[config.mk]
export PLATFORM = asap7
export DESIGN_NAME = carry_ripple_adder
export DESIGN_NICKNAME = d
export VERILOG_FILES = /design/src/rtl/carry_ripple_adder_pkg.sv /design/src/rtl/cra_full_adder.sv /design/src/rtl/carry_ripple_adder.sv
export SDC_FILE = /design/constraint.sdc
export NUM_CORES = 1
export LEC_CHECK = 0
export BUFFER_PORTS_ARGS = -buffer_cell BUFx3_ASAP7_75t_R
export CAP_MARGIN = 25
export CORE_AREA = 1 1 5.1 5.3
export CORNER = TC
export CTS_BUF_LIST = BUFx8_ASAP7_75t_R
export DETAILED_ROUTE_END_ITERATION = 6
export DIE_AREA = 0 0 6.1 6.3
export HOLD_SLACK_MARGIN = 15.0
export PLACE_DENSITY = 0.54
export SLEW_MARGIN = 5
export SYNTH_ARGS = -nofsm -noshare
export SYNTH_HDL_FRONTEND = slang
export SYNTH_SLANG_ARGS = --single-unit
export TNS_END_PERCENT = 30
[constraint.sdc]
# times in ps, capacitances in fF
create_clock -name clk -period 420 [get_ports clk]
set_input_delay 21 -clock clk [delete_from_list [all_inputs] [get_ports clk]]
set_output_delay 21 -clock clk [all_outputs]
set_load 1 [all_outputs]
[src/rtl/carry_ripple_adder_pkg.sv]
// Shared constants for the registered ripple-carry adder.
// Holds the default operand width and the sum register reset value.
package carry_ripple_adder_pkg;

    // Default operand/sum width in bits.
    localparam int CRA_WIDTH_DEFAULT = 4;

    // Widest legal WIDTH; sizes the reset constant below.
    localparam int CRA_WIDTH_MAX = 64;

    // Reset value of the sum register, sliced down to WIDTH bits.
    localparam logic [CRA_WIDTH_MAX-1:0] CRA_SUM_RST = '0;

endpackage

[src/rtl/cra_full_adder.sv]
// One-bit full adder cell; the ripple chain is built from these.
// Pure combinational, no state.
module cra_full_adder
    import carry_ripple_adder_pkg::*;
(
    input  logic a,
    input  logic b,
    input  logic ci,
    output logic s,
    output logic co
);

    logic p;

    // Propagate term is shared by the sum bit and the carry-out.
    assign p  = a ^ b;
    assign s  = p ^ ci;
    assign co = (a & b) | (ci & p);

endmodule

[src/rtl/carry_ripple_adder.sv]
// Registered unsigned ripple-carry adder: {Cout,Sum} = A + B + Cin, 1-cycle latency.
// Define CARRY_RIPPLE_ADDER_OVF_EN to add the registered signed-overflow output Ovf.
module carry_ripple_adder
    import carry_ripple_adder_pkg::*;
#(
    parameter int WIDTH = CRA_WIDTH_DEFAULT
) (
    input  logic             clk,
    input  logic             rst,
    input  logic             in_valid,
    input  logic [WIDTH-1:0] A,
    input  logic [WIDTH-1:0] B,
    input  logic             Cin,
    output logic             out_valid,
    output logic [WIDTH-1:0] Sum,
    output logic             Cout
`ifdef CARRY_RIPPLE_ADDER_OVF_EN
    ,
    output logic             Ovf
`endif
);

    logic [WIDTH:0]   c;
    logic [WIDTH-1:0] s;

    assign c[0] = Cin;

    // One full adder per bit; carry of bit i feeds bit i+1.
    for (genvar i = 0; i < WIDTH; i++) begin : g_bit
        cra_full_adder u_fa (
            .a  (A[i]),
            .b  (B[i]),
            .ci (c[i]),
            .s  (s[i]),
            .co (c[i+1])
        );
    end

    // Output register: reset clears, valid loads, otherwise hold the last result.
    always_ff @(posedge clk) begin
        if (rst) begin
            Sum       <= CRA_SUM_RST[WIDTH-1:0];
            Cout      <= 1'b0;
            out_valid <= 1'b0;
        end else if (in_valid) begin
            Sum       <= s;
            Cout      <= c[WIDTH];
            out_valid <= 1'b1;
        end else begin
            out_valid <= 1'b0;
        end
    end

`ifdef CARRY_RIPPLE_ADDER_OVF_EN
    // Signed overflow flag, registered with the same reset/hold rules as Cout.
    always_ff @(posedge clk) begin
        if (rst) begin
            Ovf <= 1'b0;
        end else if (in_valid) begin
            Ovf <= c[WIDTH] ^ c[WIDTH-1];
        end
    end
`endif

endmodule

[asap7_excerpts/config.mk]
# From asap7/config.mk (excerpt)
# A value set with ?= is a default, which the design's own settings replace.
export DONT_USE_CELLS          = *x1p*_ASAP7* *xp*_ASAP7*
export DONT_USE_CELLS          += SDF* ICG*
export IO_PLACER_H             ?= M4
export IO_PLACER_V             ?= M5
export PLACE_DENSITY ?= 0.60
export MIN_ROUTING_LAYER       ?= M2
export MIN_CLK_ROUTING_LAYER   ?= M4
export MAX_ROUTING_LAYER       ?= M7
[asap7_excerpts/tech.lef]
# From asap7/lef/asap7_tech_1x_201209.lef (excerpt)
LAYER M2
  TYPE ROUTING ;
  DIRECTION HORIZONTAL ;
  WIDTH 0.018 ;
  PITCH 0.045 0.036 ;
END M2
LAYER M3
  TYPE ROUTING ;
  DIRECTION VERTICAL ;
  PITCH 0.036 ;
  WIDTH 0.018 ;
END M3
LAYER M4
  TYPE ROUTING ;
  DIRECTION HORIZONTAL ;
  PITCH 0.048 ;
  WIDTH 0.024 ;
END M4
LAYER M5
  TYPE ROUTING ;
  DIRECTION VERTICAL ;
  PITCH 0.048 ;
  WIDTH 0.024 ;
END M5
LAYER M6
  TYPE ROUTING ;
  DIRECTION HORIZONTAL ;
  PITCH 0.064 ;
  WIDTH 0.032 ;
END M6
LAYER M7
  TYPE ROUTING ;
  DIRECTION VERTICAL ;
  PITCH 0.064 ;
  WIDTH 0.032 ;
  TYPE ROUTING ;
  DIRECTION VERTICAL ;
END M7
# From asap7/lef/asap7sc7p5t_28_R_1x_220121a.lef (excerpt)
SITE asap7sc7p5t
  CLASS CORE ;
  SIZE 0.054 BY 0.270 ;
END asap7sc7p5t
[asap7_excerpts/setRC.tcl]
# From asap7/setRC.tcl (excerpt)
# kohm/um and fF/um, for estimates until the routed wires are extracted.
set_layer_rc -layer M2 -resistance 4.62311E-02 -capacitance 1.84542E-01
set_layer_rc -layer M3 -resistance 3.63251E-02 -capacitance 1.53955E-01
set_layer_rc -layer M4 -resistance 2.03083E-02 -capacitance 1.89434E-01
set_layer_rc -layer M5 -resistance 1.93005E-02 -capacitance 1.71593E-01
set_layer_rc -layer M6 -resistance 1.18619E-02 -capacitance 1.76146E-01
set_layer_rc -layer M7 -resistance 1.25311E-02 -capacitance 1.47030E-01
set_wire_rc -signal -resistance 3.23151E-02 -capacitance 1.73323E-01
set_wire_rc -clock -resistance 5.13971E-02 -capacitance 1.44549E-01
[asap7_excerpts/cells.lib]
/* Parts of the Liberty data used for synthesis and timing (excerpt, values as in the source).
   Cells: for some kinds of gate, the type with the most total area after synthesis (run 1). Some
   cells of the worst setup path after synthesis (run 1) are included. Delay tables are given for
   some arcs of that path. Where several tables fit an arc's edges, the slowest sets its delay;
   tables that set no delay on this path are left out. Further tables are examples, with their first
   few index points only. Units and nominal conditions, the same in each file, are given once. Other
   cells, attributes and tables are omitted. */
/* asap7/lib/NLDM/asap7sc7p5t_INVBUF_RVT_TT_nldm_220122.lib.gz */
library (asap7sc7p5t_INVBUF_RVT_TT_nldm_211120) {
  delay_model : table_lookup;
  capacitive_load_unit (1,ff);
  leakage_power_unit : "1pW";
  time_unit : "1ps";
  voltage_unit : "1V";
  nom_temperature : 25;
  nom_voltage : 0.7;
  operating_conditions (PVT_0P7V_25C) {
    process : 1;
    temperature : 25;
    voltage : 0.7;
  }
  lu_table_template (delay_template_7x7_x1) {
    variable_1 : input_net_transition;
    variable_2 : total_output_net_capacitance;
  }
  cell (INVx1_ASAP7_75t_R) {
    area : 0.04374;
    pin (Y) {
      direction : output;
      function : "!A";
      max_capacitance : 46.08;
      timing () {
        related_pin : "A";
        timing_sense : negative_unate;
        timing_type : combinational;
        cell_fall (delay_template_7x7_x1) {
          index_1 ("5, 10, 20, 40, 80, 160, 320");
          index_2 ("0.72, 1.44, 2.88, 5.76, 11.52, 23.04, 46.08");
          values ( \
            "6.00518, 8.39622, 13.0781, 22.4237, 41.1426, 78.379, 153.031", \
            "7.71302, 10.1596, 14.8368, 24.1492, 42.761, 80.0613, 154.617", \
            "10.1061, 13.3743, 18.4017, 27.697, 46.399, 83.5346, 158.105", \
            "13.269, 17.8226, 24.5832, 35.049, 53.655, 90.7296, 165.181", \
            "17.3575, 23.7179, 33.1966, 47.1425, 68.0362, 105.158, 179.514", \
            "22.5185, 31.2389, 44.3655, 63.7283, 92.1292, 134.491, 208.906", \
            "28.6074, 40.4989, 58.5851, 85.3283, 124.678, 182.428, 267.697" \
          );
        }
      }
    }
    pin (A) {
      direction : input;
      capacitance : 0.619928;
      rise_capacitance : 0.619928;
      fall_capacitance : 0.619647;
    }
  }
}
/* asap7/lib/NLDM/asap7sc7p5t_OA_RVT_TT_nldm_211120.lib.gz */
library (asap7sc7p5t_OA_RVT_TT_nldm_211120) {
  lu_table_template (delay_template_7x7_x1) {
    variable_1 : input_net_transition;
    variable_2 : total_output_net_capacitance;
  }
  cell (OA211x2_ASAP7_75t_R) {
    area : 0.11664;
    leakage_power () {
      value : 158.446;
    }
    pin (Y) {
      direction : output;
      function : "(A1 * B * C) + (A2 * B * C)";
      max_capacitance : 92.16;
      timing () {
        related_pin : "C";
        timing_sense : positive_unate;
        timing_type : combinational;
        when : "(A1 * !A2 * B)";
        cell_rise (delay_template_7x7_x1) {
          index_1 ("5, 10, 20, 40, 80, 160, 320");
          index_2 ("1.44, 2.88, 5.76, 11.52, 23.04, 46.08, 92.16");
          values ( \
            "27.2437, 31.3882, 38.2983, 50.5156, 73.6664, 119.301, 210.298", \
            "28.2983, 32.4518, 39.37, 51.6055, 74.7399, 120.387, 211.38", \
            "30.1584, 34.3029, 41.2192, 53.4413, 76.5944, 122.238, 213.232", \
            "33.4002, 37.5604, 44.5144, 56.7526, 79.9123, 125.55, 216.543", \
            "38.5294, 42.7933, 49.8346, 62.2113, 85.4581, 131.087, 222.085", \
            "45.4182, 49.867, 57.1032, 69.62, 92.9274, 138.727, 229.762", \
            "53.3619, 58.2769, 65.7964, 78.5854, 102.041, 147.791, 239.04" \
          );
        }
      }
    }
    pin (A1) {
      direction : input;
      capacitance : 0.488092;
      rise_capacitance : 0.483123;
      fall_capacitance : 0.488092;
    }
    pin (A2) {
      direction : input;
      capacitance : 0.516908;
      rise_capacitance : 0.516651;
      fall_capacitance : 0.516908;
    }
    pin (B) {
      direction : input;
      capacitance : 0.393812;
      rise_capacitance : 0.393812;
      fall_capacitance : 0.387549;
    }
    pin (C) {
      direction : input;
      capacitance : 0.404454;
      rise_capacitance : 0.404454;
      fall_capacitance : 0.395856;
    }
  }
}
/* asap7/lib/NLDM/asap7sc7p5t_SEQ_RVT_TT_nldm_220123.lib */
library (asap7sc7p5t_SEQ_RVT_TT_nldm_220123) {
  power_lut_template (passive_power_template_7x1) {
    variable_1 : input_transition_time;
  }
  cell (DFFHQNx1_ASAP7_75t_R) {
    area : 0.2916;
    leakage_power () {
      value : 229.737;
    }
    pin (QN) {
      direction : output;
      function : "IQN";
      max_capacitance : 46.08;
    }
    pin (CLK) {
      direction : input;
      capacitance : 0.474736;
      rise_capacitance : 0.474467;
      fall_capacitance : 0.474736;
      internal_power () {
        when : "(!D * !QN)";
        fall_power (passive_power_template_7x1) {
          index_1 ("5, 10, 20");
          values ( \
            "0.573837, 0.570405, 0.564506" \
          );
        }
      }
    }
    pin (D) {
      direction : input;
      capacitance : 0.558822;
      rise_capacitance : 0.558822;
      fall_capacitance : 0.555706;
    }
    ff (IQN,IQNN) {
      clocked_on : "CLK";
      next_state : "!D";
    }
  }
}
/* asap7/lib/NLDM/asap7sc7p5t_SIMPLE_RVT_TT_nldm_211120.lib.gz */
library (asap7sc7p5t_SIMPLE_RVT_TT_nldm_211120) {
  lu_table_template (delay_template_7x7_x1) {
    variable_1 : input_net_transition;
    variable_2 : total_output_net_capacitance;
  }
  power_lut_template (power_template_7x7_x1) {
    variable_1 : input_transition_time;
    variable_2 : total_output_net_capacitance;
  }
  cell (FAx1_ASAP7_75t_R) {
    area : 0.20412;
    leakage_power () {
      value : 212.189;
    }
    pin (CON) {
      direction : output;
      function : "(!A * !B) + (!A * !CI) + (!B * !CI)";
      max_capacitance : 46.08;
      internal_power () {
        related_pin : "CI";
        when : "(!A * B)";
        rise_power (power_template_7x7_x1) {
          index_1 ("5, 10");
          index_2 ("0.72, 1.44, 2.88");
          values ( \
            "0.210659, 0.211477, 0.212252", \
            "0.209169, 0.209889, 0.210842" \
          );
        }
      }
    }
    pin (SN) {
      direction : output;
      function : "(A * B * !CI) + (A * !B * CI) + (!A * B * CI) + (!A * !B * !CI)";
      max_capacitance : 46.08;
    }
    pin (A) {
      direction : input;
      capacitance : 1.82696;
      rise_capacitance : 1.82329;
      fall_capacitance : 1.82696;
    }
    pin (B) {
      direction : input;
      capacitance : 1.99671;
      rise_capacitance : 1.99586;
      fall_capacitance : 1.99671;
    }
    pin (CI) {
      direction : input;
      capacitance : 1.49446;
      rise_capacitance : 1.4923;
      fall_capacitance : 1.49446;
    }
  }
  cell (NAND2x1_ASAP7_75t_R) {
    area : 0.08748;
    pin (Y) {
      direction : output;
      function : "(!A) + (!B)";
      max_capacitance : 46.08;
      timing () {
        related_pin : "B";
        timing_sense : negative_unate;
        timing_type : combinational;
        cell_rise (delay_template_7x7_x1) {
          index_1 ("5, 10, 20, 40, 80, 160, 320");
          index_2 ("0.72, 1.44, 2.88, 5.76, 11.52, 23.04, 46.08");
          values ( \
            "8.419, 11.4826, 17.3441, 28.825, 51.5979, 97.0323, 187.847", \
            "10.162, 13.1686, 19.0423, 30.5922, 53.3917, 98.8044, 189.635", \
            "13.3084, 16.7799, 22.6515, 34.1504, 57.0868, 102.469, 193.251", \
            "17.7759, 22.5123, 29.8862, 41.8162, 64.6018, 110.272, 200.694", \
            "24.1527, 30.6965, 40.686, 55.8825, 79.3889, 124.63, 215.237", \
            "33.4962, 42.2914, 56.0224, 77.1194, 108.249, 155.287, 246.146", \
            "47.5216, 58.9688, 78.0247, 106.629, 149.89, 212.137, 307.112" \
          );
        }
      }
    }
    pin (A) {
      direction : input;
      capacitance : 0.990183;
      rise_capacitance : 0.990183;
      fall_capacitance : 0.953971;
    }
    pin (B) {
      direction : input;
      capacitance : 0.990331;
      rise_capacitance : 0.988843;
      fall_capacitance : 0.990331;
    }
  }
}
# Word level (Yosys, flattened, before mapping)
# Index checks and enable logic that the tools add are counted.
# totals
ff_bits	6
in_bits	12
output_inout_bits	6
# op_classes
n_mux	1
n_bitwise	20
# op_table
cell	count
$and 1x1->1	8
$xor 1x1->1	8
$or 1x1->1	4
$mux 1	1

# Logic depth before layout (Yosys ltp)
# Gate-level depths: netlist (run 1).
# depth
depth_word	9
ltp_mapped	9
mapped_depth_nobuf	9

# Cells and area by module
# A second synthesis (run 1) with hierarchy kept.
# unflattened
hier_cells	42
hier_area_um2	5.424
# by_module_without_submodules
module	n_inst	cells_per_inst	area_per_inst_um2	seq_area_each_um2
carry_ripple_adder	1	30	4.024	1.750
cra_full_adder	4	3	0.350	0.000

# Worst setup path after synthesis (run 1)
# OpenSTA, ideal clock, no wires.
# synth_timing
path_type	in2reg
start	in B[0]
end	reg Sum[3]
setup_ps	20.1
t_arrival_ps	218.8
required_time_ps	399.9
slack_ps	181.1
cell_stages	9
path_buffers	0
path_cell_list	FAx1 -> INVx1 -> FAx1 -> INVx1 -> FAx1 -> INVx1 -> FAx1 -> NAND2x1 -> OA211x2
# synth_via
elab_chain_cells	8
elab_cells_between_ends	9
cone_classes	9 x bitwise
# synth_rtl
item	line_no	rtl
start: declaration	carry_ripple_adder.sv:12	input logic [WIDTH-1:0] B,
$xor 1x1->1	cra_full_adder.sv:16	assign p = a ^ b;
$and 1x1->1	cra_full_adder.sv:18	assign co = (a & b) | (ci & p);
$or 1x1->1 *	cra_full_adder.sv:18	
$and 1x1->1 *	cra_full_adder.sv:18	
$or 1x1->1 *	cra_full_adder.sv:18	
$and 1x1->1 *	cra_full_adder.sv:18	
$or 1x1->1 *	cra_full_adder.sv:18	
$xor 1x1->1 *	cra_full_adder.sv:17	assign s = p ^ ci;
end signal: assignment	carry_ripple_adder.sv:42	Sum <= CRA_SUM_RST[WIDTH-1:0];
end signal: assignment	carry_ripple_adder.sv:46	Sum <= s;
end: declaration	carry_ripple_adder.sv:15	output logic [WIDTH-1:0] Sum,
# Mark *: on every way between the ends. The rest lies on a longest branch, timed or not.
# A chain may end at the register's enable or synchronous reset.

# Worst setup path in the final report (run 1)
# Ends and elaborated chain as after synthesis.

# Use of the excerpt's cells after synthesis (run 1)
# synth_cells_by_type
lib_cell	count	area_um2
DFFHQNx1	6	1.750
FAx1	4	0.816
OA211x2	5	0.583
INVx1	10	0.437
NAND2x1	5	0.437
other types (2)	2	0.233
total	32	4.257

# Cell delays on the worst setup path before layout (run 1)
# OpenSTA, ideal clock, no wires.
# synth_launch
path_type	in2reg
port_arrival_ps	21.0
# synth_path_arcs
lib_cell	pins	edges	in_slew_ps	fanout	output_load_fF	cell_delay_ps
FAx1	B -> CON	fall -> rise	0.0	1	0.62	18.6
INVx1	A -> Y	rise -> fall	32.8	1	1.49	16.5
FAx1	CI -> CON	fall -> rise	18.0	1	0.62	21.7
INVx1	A -> Y	rise -> fall	34.0	1	1.49	16.7
FAx1	CI -> CON	fall -> rise	18.2	1	0.62	21.7
INVx1	A -> Y	rise -> fall	34.0	1	1.49	16.7
FAx1	CI -> SN	fall -> fall	18.3	1	0.99	45.6
NAND2x1	B -> Y	fall -> rise	30.2	1	0.40	13.8
OA211x2	C -> Y	rise -> rise	13.9	1	0.56	26.5
# synth_path_end
t_arrival_ps	218.8
required_time_ps	399.9
slack_ps	181.1

==> results.md, run 1 <==
- Skew-Pair Late Insertion Delay: between 40 and 50 ps
- CP most frequent cell: FAx1
- Power Dens Cells: 8843 nW/µm²
- Status: finished clean
- Synthesized area: 4.257 µm²
- Gr ovfl total: 0
- CP Cell Sequence: BUFx3, FAx1, INVx1, FAx1, INVx1, FAx1, INVx1, FAx1, NAND2x1, OA211x2
- Worst Setup End Kind: flop
- Footprint of the multi-input gates: 1.925 µm²
- # IOs: 18
- Final Hold Vio Count: 0
- Slew at the pin with the worst max-slew slack: about 45 ps
- Critical path class: in -> reg
- Hold Path Origin: rst
- Placer congestion estimate: 0.4573
- Reg2reg start: Cout$_SDFFE_PP0P_
- Hold Path Sink: out_valid$_SDFF_PP0_
- Final Setup Violations: 0
- Die area: about 38 µm²
- Wl on M2: 25 µm
- Hold Crit Class: in -> reg
- Global-route wire length before repair: roughly 130 µm
- First-pass detailed-route iteration total: 2
- ANT cells: 0
- Post-synthesis sequential area ratio: 0.4110
- Slowest stage delay, CP: 48 ps
- Ratio of cells with drive above 1 in the final layout: 0.5192
- Post-synth top area cell: DFFHQNx1
- Via/cell ratio: about 3.8
- Post-route DRC: 0
- Total track usage: 0.02907
- Chip Width: 6.100 µm
- CP bufs+invs: 4
- Routed wl M3: 37 µm
- DRT antenna net count: 0
- Post-route insts no fill: 82
- Total CTS buffers: 3
- Fin nets: 70
- IO buf count: 17
- Final WS setup: about 200 ps
- Initial Util: 0.2595
- Fin crit share: 0.5159
- Crit path DAT: about 250 ps
- Routed M4 length: 6 µm
- Register area: 1.750 µm²
- RSZ-0062 raised after global routing: false
- Reg2Reg Depth: 2
- # clock sinks: 6
- Syn Area/Cell: about 0.13 µm²
- Iter 0 DRT Violations: 5
- Final setup TNS: 0 ps
- Max-cap violation count: 0
- Reg2reg setup slack: 321 ps
- CP delay by family, top: adder cells
- Dpl hpwl: 67.40 µm
- Placed cell area: 6.474 µm²
- Post-synthesis sequential element count: 6
- CTS H-tree lvls: 1
- Clock Tree Root: BUFx8
- Dominant cells by area after synthesis: DFFHQNx1 (41%), FAx1 (19%), OA211x2 (14%)
- Clock Path Buffers: 2
- Die Ht: 6.300 µm
- DP Worst Slack: approximately 150 ps
- CP required: 449 ps
- Mapped Cells: 32
- Reg-to-reg endpoint: Cout$_SDFFE_PP0P_
- Minimum clock period: 216.7 ps
- YS warnings: 1
- Post-DR wirelength/cell: 0.9512 µm
- Total Routed Length: 78 µm
- Synth Net Count: 48
- Final Slew Violations: 0
- Slew HR: 0.8599
- Vias in the first global route: ~320
- Clock slew at reported path FFs: 9 ps
- CP max FO: 1
- Yosys top cell area share: 0.4110
- Layout Skew: 0 ps
- Via Count: 312
- Post-Place Cells: 78
- Fin area: approximately 7 µm²
- CP Launch Type: input pin
- Filler cell count: 94
- Number of distinct library cells after synthesis: 7
- Fmax: 4.615 GHz
- Core area: 16.40 µm²
- Largest net degree at the start of global routing: 12
- Critical-path top delay cell: FAx1
- Hold path depth: 3
- IR drop worst, VDD: approximately 0.0020 V
- CTS tree: done
- Syn-to-layout area delta: 66.11%
- Std-Cell Rows: 15
- Static Leak: 5.456 nW
[cell usage in the layout (no fill, tap or decap)]
master    count
BUFx3        17
INVx1        10
DFFHQNx1      6
NAND2x1       5
OA211x2       5
FAx1          4
BUFx8         3
AND2x2        1
BUFx2         1
[worst max path at each step]
stage	startpoint	end	slack, ps	depth (start not counted)
detailed placement	B[0]	Sum[3]$_SDFFE_PP0P_	152	10
finish	B[0]	Sum[3]$_SDFFE_PP0P_	203	10
global placement	B[0]	Sum[3]$_SDFFE_PP0P_	155	10
CTS	B[0]	Sum[3]$_SDFFE_PP0P_	201	10
floorplan	B[0]	Sum[3]$_SDFFE_PP0P_	181	9
global route	B[0]	Sum[3]$_SDFFE_PP0P_	192	10
[logic make-up (layout without fill, tap and decap cells)]
logic type / count (synthesis) / count (layout) / synth area share
flops: 6 / 6 / 0.4110
simple gates: 6 / 6 / 0.1233
fa+ha+maj: 4 / 4 / 0.1918
compound gates: 5 / 5 / 0.1370
buf+inv: 11 / 31 / 0.1370
[power breakdown]
part           internal [mW]  switching, mW
Sequential            0.0188       0.000364
Combinational        0.00720        0.00550
Clock                 0.0240        0.00661
Total                 0.0500         0.0125
[timing repair]
item / 4_1_cts / 5_1_grt
endpoints found under the setup margin: 0 / 0
gates resized for setup: 0 / 0
hold buffers: 1 / 0
setup buffers: 0 / 0
endpoints found under the hold margin: 1 / 0
[through the flow]
stage	power (mW)	hold slack, ps	utilization
floorplan	0.02684	39.99	-
global placement	0.03220	58.40	0.3947
detailed placement	0.03221	57.62	0.3947
CTS	0.06285	17.43	0.4311
global route	0.06403	19.97	0.4311
finish	0.06253	17.23	0.4311
[registers in the layout, summed over array words and instances (netlist names)]
name,cells
Sum,4
Cout,1
out_valid,1
[area by class of cell]
cell class,instances,share of cell area
Tap cell,30,0.1237
Multi-Input combinational cell,15,0.2722
Sequential cell,6,0.2474
Timing Repair Buffer,18,0.2206
Clock buffer,3,0.07423
Inverter,10,0.06186
[worst reg2reg max path, delay by kind of cell (launching register included)]
family	cells	stage delay [ps]
DFF	1	47
AOI/OAI and AO/OA	1	27
buffers and inverters	1	15
[synthesized netlist by cell type]
cell      instances
DFFHQNx1          6
INVx1            10
BUFx6f            1
NAND2x1           5
OA211x2           5
AND2x2            1
FAx1              4
[routing by layer]
metal / vias up / share of wire / global-route usage
M1: 127 / - / -
M2: 154 / 0.32 / 0.05036
M3: 18 / 0.47 / 0.05126
M4: 13 / 0.077 / 0.009174
M5: 0 / 0.12 / 0.03373
M6: 0 / 0 / 0
M7: - / 0 / 0
No activity file was read; power rests on OpenSTA's default activity.
==> inputs of run 2 (changes only) <==
==> constraint.sdc (replaced) <==
# times in ps, capacitances in fF
create_clock -name clk -period 200 [get_ports clk]
set_input_delay 10 -clock clk [delete_from_list [all_inputs] [get_ports clk]]
set_output_delay 10 -clock clk [all_outputs]
set_load 1 [all_outputs]
==> run 2 against run 1 <==
  * The run now ends with setup timing unresolved
  * Critical path depth unchanged
  * Total power increased by 110%
  * Global-route usage about the same
  * Clock-buffer cell count unchanged
  * Sequential power increased by 110%
  * Register-to-register slack got worse by 220 ps
  * Worst hold slack improved by 3.3 ps
  * First-iteration DRC count decreased by 60%
  * Die area unchanged
==> results.md, run 2 (synthesis gave the netlist of run 1 again) <==
- Post-route DRC: 0 (unchanged)
- Top flop regs: Sum x4, Cout x1, out_valid x1 (unchanged)
- Core area: 16.40 µm² (unchanged)
- Layout Skew: 0 ps (unchanged)
- Most frequent cells in the layout: BUFx3 (14), INVx1 (10), DFFHQNx1 (6), NAND2x1 (5), OA211x2 (5) (was BUFx3 (17), INVx1 (10), DFFHQNx1 (6), NAND2x1 (5), OA211x2 (5))
- Fin crit share: 1.017
- Filler cell count: 88 (was 94)
- Fmax: approximately 4.9 GHz
- Syn-to-layout area delta: 73.99% (was 66.11%)
- IR drop worst, VDD: 0.005076 V (was 0.002016 V)
- Total track usage: 0.02947 (was 0.02907)
- Via Count: 341 (was 312)
- Max FFs per register: 4 (unchanged)
- Ratio of cells with drive above 1 in the final layout: 0.5283 (was 0.5192)
- Register area: 1.750 µm² (unchanged)
- Largest Register: Sum (unchanged)
- CP max FO: 1 (unchanged)
- CTS tree: done (unchanged)
- Vias in the first global route: 352 (was 322)
- Slew at the pin with the worst max-slew slack: 44.46 ps (was 44.84 ps)
- Critical-path top delay cell: FAx1 (unchanged)
- # IOs: 18 (unchanged)
- Skew-Pair Late Insertion Delay: 41 ps (about the same)
- CP bufs+invs: 4 (unchanged)
- Minimum clock period: 203.4 ps
- # clock sinks: 6 (unchanged)
- Footprint of the multi-input gates: 1.925 µm² (unchanged)
- Static Leak: 5.983 nW (was 5.456 nW)
- Status: complete, but fails checks (was finished clean)
- Crit path DAT: 232 ps (was 245 ps)
- Slew HR: 0.8611 (was 0.8599)
- Placer congestion estimate: 0.4573 (unchanged)
- ANT cells: 0 (unchanged)
- Chip Width: 6.100 µm (unchanged)
- CTS H-tree lvls: 1 (unchanged)
- Critical path class: in -> reg (unchanged)
- Final setup TNS: -3.436 ps (was 0 ps)
- Total CTS buffers: 3 (unchanged)
- Post-DR wirelength/cell: 0.9157 µm (was 0.9512 µm)
- Final Slew Violations: 0 (unchanged)
- Dpl hpwl: 65.70 µm (was 67.40 µm)
- Iter 0 DRT Violations: 2 (was 5)
- Die area: 38.43 µm² (unchanged)
- Die Ht: 6.300 µm (unchanged)
- Worst Setup End Kind: flop (unchanged)
- Hold Crit Class: in -> reg (unchanged)
- Final Setup Violations: 1 (was 0)
- CP Cell Sequence: BUFx12f, FAx1, INVx1, FAx1, INVx1, FAx1, INVx1, FAx1, NAND2x1, OA211x2 (was BUFx3, FAx1, INVx1, FAx1, INVx1, FAx1, INVx1, FAx1, NAND2x1, OA211x2)
- Clock slew at reported path FFs: 9 ps (about the same)
- CP required: 229 ps (was 449 ps)
- Global-route wire length before repair: 133 µm (was 131 µm)
- Failing checks: setup timing
- Overall power: 0.1327 mW (was 0.06253 mW)
- Clock Tree Root: BUFx8 (unchanged)
- RSZ-0062 raised after global routing: true (was false)
- Gr ovfl total: 0 (unchanged)
- CP delay by family, top: adder cells (unchanged)
- Largest net degree at the start of global routing: 12 (unchanged)
- IO buf count: 17 (unchanged)
- Clock Path Buffers: 2 (unchanged)
- Final Hold Vio Count: 0 (unchanged)
- First-pass detailed-route iteration total: 2 (unchanged)
- Commonest non-fill, non-tap cell in the layout: BUFx3 (unchanged)
- Max-cap violation count: 0 (unchanged)
- CP Launch Type: input pin (unchanged)
- DRT antenna net count: 0 (unchanged)
- Via/cell ratio: 4.108 (was 3.805)
- Final WS setup: -3.436 ps (was 203.3 ps)
- Std-Cell Rows: 15 (unchanged)
- Slowest stage delay, CP: 48 ps (about the same)
- Initial Util: 0.2595 (unchanged)
- Total Routed Length: 76 µm (was 78 µm)
- Power Dens Cells: 17,920 nW/µm² (was 8843 nW/µm²)
- Fin nets: 71 (was 70)
- CP most frequent cell: FAx1 (unchanged)
run 2: repair_timing:
action                                  CTS  global route
resized for setup                         6             0
hold buffers                              2             0
setup buffers                             0             0
endpoints found under the setup margin    1             1
endpoints found under the hold margin     6             0
gates cloned                              0             0
run 2: layout make-up:
class / instances / area share
multi-input cells: 15 / 0.2598
repair buffers: 19 / 0.2559
flip-flops and latches: 6 / 0.2362
well taps: 30 / 0.1181
clock buffers: 3 / 0.07087
inverters: 10 / 0.05906
run 2: routing by layer:
| metal | wire (µm) | up-vias | share of wire | GRT usage |
|---|---|---|---|---|
| M3 | 32 | 28 | 0.42 | 0.04475 |
| M5 | 13 | 0 | 0.17 | 0.04026 |
| M7 | 0 | - | 0 | 0 |
| M4 | 9 | 16 | 0.12 | 0.01376 |
| M2 | 21 | 168 | 0.28 | 0.05057 |
| M1 | - | 129 | - | - |
| M6 | 0 | 0 | 0 | 0 |
run 2: final timing paths:
kind                            slack (ps)                 from                  end  cells past startpoint
worst max register to register          99  Sum[0]$_SDFFE_PP0P_  Sum[0]$_SDFFE_PP0P_                      2
worst min register to register          76  Sum[2]$_SDFFE_PP0P_  Sum[2]$_SDFFE_PP0P_                      2
worst max-delay path                    -3                 B[0]  Sum[3]$_SDFFE_PP0P_                     10
worst min-delay path                    21                  rst  Sum[1]$_SDFFE_PP0P_                      3
run 2: worst min-delay path: stages:
cell     delay (ps)
BUFx3            12
INVx1            13
OA211x2          37
run 2: metrics by stage:
stage | hold WS (ps) | cells | util | setup WS [ps] | cell area [µm²]
after floorplan | 28.99 | 32 | - | -27.91 | 4.257
after global placement | 47.26 | 78 | 0.3947 | -56.64 | 6.474
after detailed placement | 47.26 | 78 | 0.3947 | -57.49 | 6.474
after CTS | 20.32 | 83 | 0.4516 | -6.468 | 7.407
after global routing | 23.38 | 83 | 0.4516 | -16.14 | 7.407
final | 20.58 | 83 | 0.4516 | -3.436 | 7.407
run 2: power by group:
group / total [mW] / internal (mW) / switching [mW]
clock network: 0.0640 / 0.0505 / 0.0135
logic: 0.0284 / 0.0167 / 0.0116
registers: 0.0403 / 0.0395 / 0.000838
total: 0.133 / 0.107 / 0.0260
==> inputs of run 3 (changes only) <==
--- a/config.mk
+++ b/config.mk
@@ -9,7 +9,7 @@
 export CAP_MARGIN = 25
 export CORE_AREA = 1 1 5.1 5.3
 export CORNER = TC
-export CTS_BUF_LIST = BUFx8_ASAP7_75t_R
+export CTS_BUF_LIST = BUFx2_ASAP7_75t_R
 export DETAILED_ROUTE_END_ITERATION = 6
 export DIE_AREA = 0 0 6.1 6.3
 export HOLD_SLACK_MARGIN = 15.0
==> run 3 against run 2 <==
  * The flow still finishes with violations (setup timing)
  * Utilization is 1.9 points lower
  * Worst hold slack better by 4.7 ps
  * Sequential cell count stayed put
  * Sequential power hardly changed
  * Clock skew stayed put
  * Die area stayed put
  * Critical path depth stayed put
  * Routed wire length is 5.3% higher
  * First-iteration DRC count is 100% lower
  * Cell area is 4.1% lower
  * Sequential share of layout area is 1.0 points higher
  * Largest cell class unchanged
  * Global-route usage is 0.23 points higher
==> results.md, run 3 (synthesis gave the netlist of run 1 again) <==
- Minimum clock period: 212.7 ps (was 203.4 ps)
- Iter 0 DRT Violations: 0 (was 2)
- Gr ovfl total: 0 (unchanged)
- Fmax: 4.702 GHz (was 4.916 GHz)
- Core area: 16.40 µm² (unchanged)
- Register area: 1.750 µm² (unchanged)
- First-pass detailed-route iteration total: 1 (was 2)
- Die Ht: 6.300 µm (unchanged)
- Slew at the pin with the worst max-slew slack: 48.22 ps (was 44.46 ps)
- DRT antenna net count: 0 (unchanged)
- Std-Cell Rows: 15 (unchanged)
- RSZ-0062 raised after global routing: true (unchanged)
- Final Hold Vio Count: 0 (unchanged)
- Largest net degree at the start of global routing: 12 (unchanged)
- Fin nets: 71 (unchanged)
- Layout Skew: 0 ps (unchanged)
- # IOs: 18 (unchanged)
- Slowest stage delay, CP: 51 ps (was 48 ps)
- IR drop worst, VDD: 0.002290 V (was 0.005076 V)
- Placer congestion estimate: 0.4573 (unchanged)
- Total Routed Length: 80 µm (was 76 µm)
- CP Cell Sequence: BUFx12f, FAx1, INVx1, FAx1, INVx1, FAx1, INVx1, FAx1, NAND2x1, OA211x2 (unchanged)
- Power Dens Cells: 13,530 nW/µm² (was 17,920 nW/µm²)
- Via/cell ratio: 4.133 (was 4.108)
- Fin crit share: 1.063 (was 1.017)
- Die area: 38.43 µm² (unchanged)
- Worst Setup End Kind: flop (unchanged)
- # clock sinks: 6 (unchanged)
- Final Slew Violations: 0 (unchanged)
- Clock slew at reported path FFs: 13 ps (was 9 ps)
- Filler cell count: 90 (was 88)
- Clock Path Buffers: 2 (unchanged)
- Final setup TNS: -12.67 ps (was -3.436 ps)
- IO buf count: 17 (unchanged)
- Footprint of the multi-input gates: 1.925 µm² (unchanged)
- Hold Crit Class: in -> reg (unchanged)
- CP Launch Type: input pin (unchanged)
- Ratio of cells with drive above 1 in the final layout: 0.5283 (unchanged)
- Total CTS buffers: 3 (unchanged)
- CTS H-tree lvls: 1 (unchanged)
- Dpl hpwl: 65.70 µm (unchanged)
- Reg2reg setup slack: 100 ps (was 99 ps)
- Overall power: 0.09609 mW (was 0.1327 mW)
- Chip Width: 6.100 µm (unchanged)
- Critical path class: in -> reg (unchanged)
- Static Leak: 5.471 nW (was 5.983 nW)
- Post-route insts no fill: 83 (unchanged)
- Post-CTS Setup Bufs: 0 (unchanged)
- Layout Utilization: 0.4329 (was 0.4516)
- Failing checks: setup timing (unchanged)
- Crit path DAT: 236 ps (was 232 ps)
- CP max FO: 1 (unchanged)
- Clock Tree Root: BUFx2 (was BUFx8)
- Post-DR wirelength/cell: 0.9639 µm (was 0.9157 µm)
- Final Setup Violations: 1 (unchanged)
- Skew-Pair Late Insertion Delay: 36 ps (was 41 ps)
- CTS tree: done (unchanged)
- Syn-to-layout area delta: 66.79% (was 73.99%)
- Initial Util: 0.2595 (unchanged)
- Total track usage: 0.03178 (was 0.02947)
- Post-route DRC: 0 (unchanged)
- Final WS setup: -12.67 ps (was -3.436 ps)
- Top flop regs: Sum x4, Cout x1, out_valid x1 (unchanged)
- Slew HR: 0.8493 (was 0.8611)
- Commonest non-fill, non-tap cell in the layout: BUFx3 (unchanged)
- CP most frequent cell: FAx1 (unchanged)
- Via Count: 343 (was 341)
- Most frequent cells in the layout: BUFx3 (14), INVx1 (10), DFFHQNx1 (6) (was BUFx3 (14), INVx1 (10), DFFHQNx1 (6), NAND2x1 (5), OA211x2 (5))
- Global-route wire length before repair: 141 µm (was 133 µm)
- Largest Register: Sum (unchanged)
- CP required: 223 ps (was 229 ps)
- Vias in the first global route: 370 (was 352)
- ANT cells: 0 (unchanged)
- Critical-path top delay cell: FAx1 (unchanged)
- Max-cap violation count: 0 (unchanged)
- Post-Place Cells: 78 (unchanged)
- Max FFs per register: 4 (unchanged)
- Status: complete, but fails checks (unchanged)
[run 3: cell count changes in the layout (fill, tap and decap cells not counted)]
| cell | previous run | this run |
|---|---|---|
| BUFx8 | 3 | 0 |
| BUFx2 | 2 | 5 |
[run 3: worst paths after layout]
path                       startpoint                  end  cells past startpoint
setup reg to reg  Sum[0]$_SDFFE_PP0P_  Sum[0]$_SDFFE_PP0P_                      2
hold reg to reg   Sum[2]$_SDFFE_PP0P_  Sum[2]$_SDFFE_PP0P_                      2
hold / removal                    rst    Cout$_SDFFE_PP0P_                      3
setup / recovery                 B[0]  Sum[3]$_SDFFE_PP0P_                     10
[run 3: power by group]
group          total (mW)  internal [mW]  switching [mW]
registers          0.0402         0.0394        0.000833
logic              0.0286         0.0167          0.0118
clock network      0.0273         0.0152          0.0121
total              0.0961         0.0713          0.0248
[run 3: metal layers]
metal	track usage	routed length [µm]	up-vias
M1	-	-	129
M2	0.04948	21	171
M3	0.05126	36	27
M4	0.01491	9	16
M5	0.04461	13	0
M6	0	0	0
M7	0	0	-
[run 3: cell type report]
type                       count  share of cell area
multi-input combinational     15              0.2710
timing repair buffer          19              0.2669
sequential                     6              0.2464
tap                           30              0.1232
inverter                      10             0.06160
clock buffer                   3             0.03080
[run 3: timing repair]
action | in CTS | in global routing
gates cloned | 0 | 0
endpoints found under the hold margin | 1 | 0
gates resized for setup | 6 | 0
hold buffers | 2 | 0
setup endpoints to repair | 1 | 1
pin swaps | 0 | 0
[run 3: per-stage QoR]
step	instance area, µm²	worst slack [ps]	hold slack (ps)
floorplan	4.257	-27.91	28.99
global placement	6.474	-56.64	47.26
detailed placement	6.474	-57.49	47.26
CTS	7.100	-18.14	24.37
global route	7.100	-26.56	25.75
finish	7.100	-12.67	25.29
[run 3: critical path, delay by kind of cell]
kind,cells,cell delay (ps)
adders and majority gates,4,117
and+or+nand+nor,1,16
buffers and inverters,4,65
AOI/OAI and AO/OA,1,27
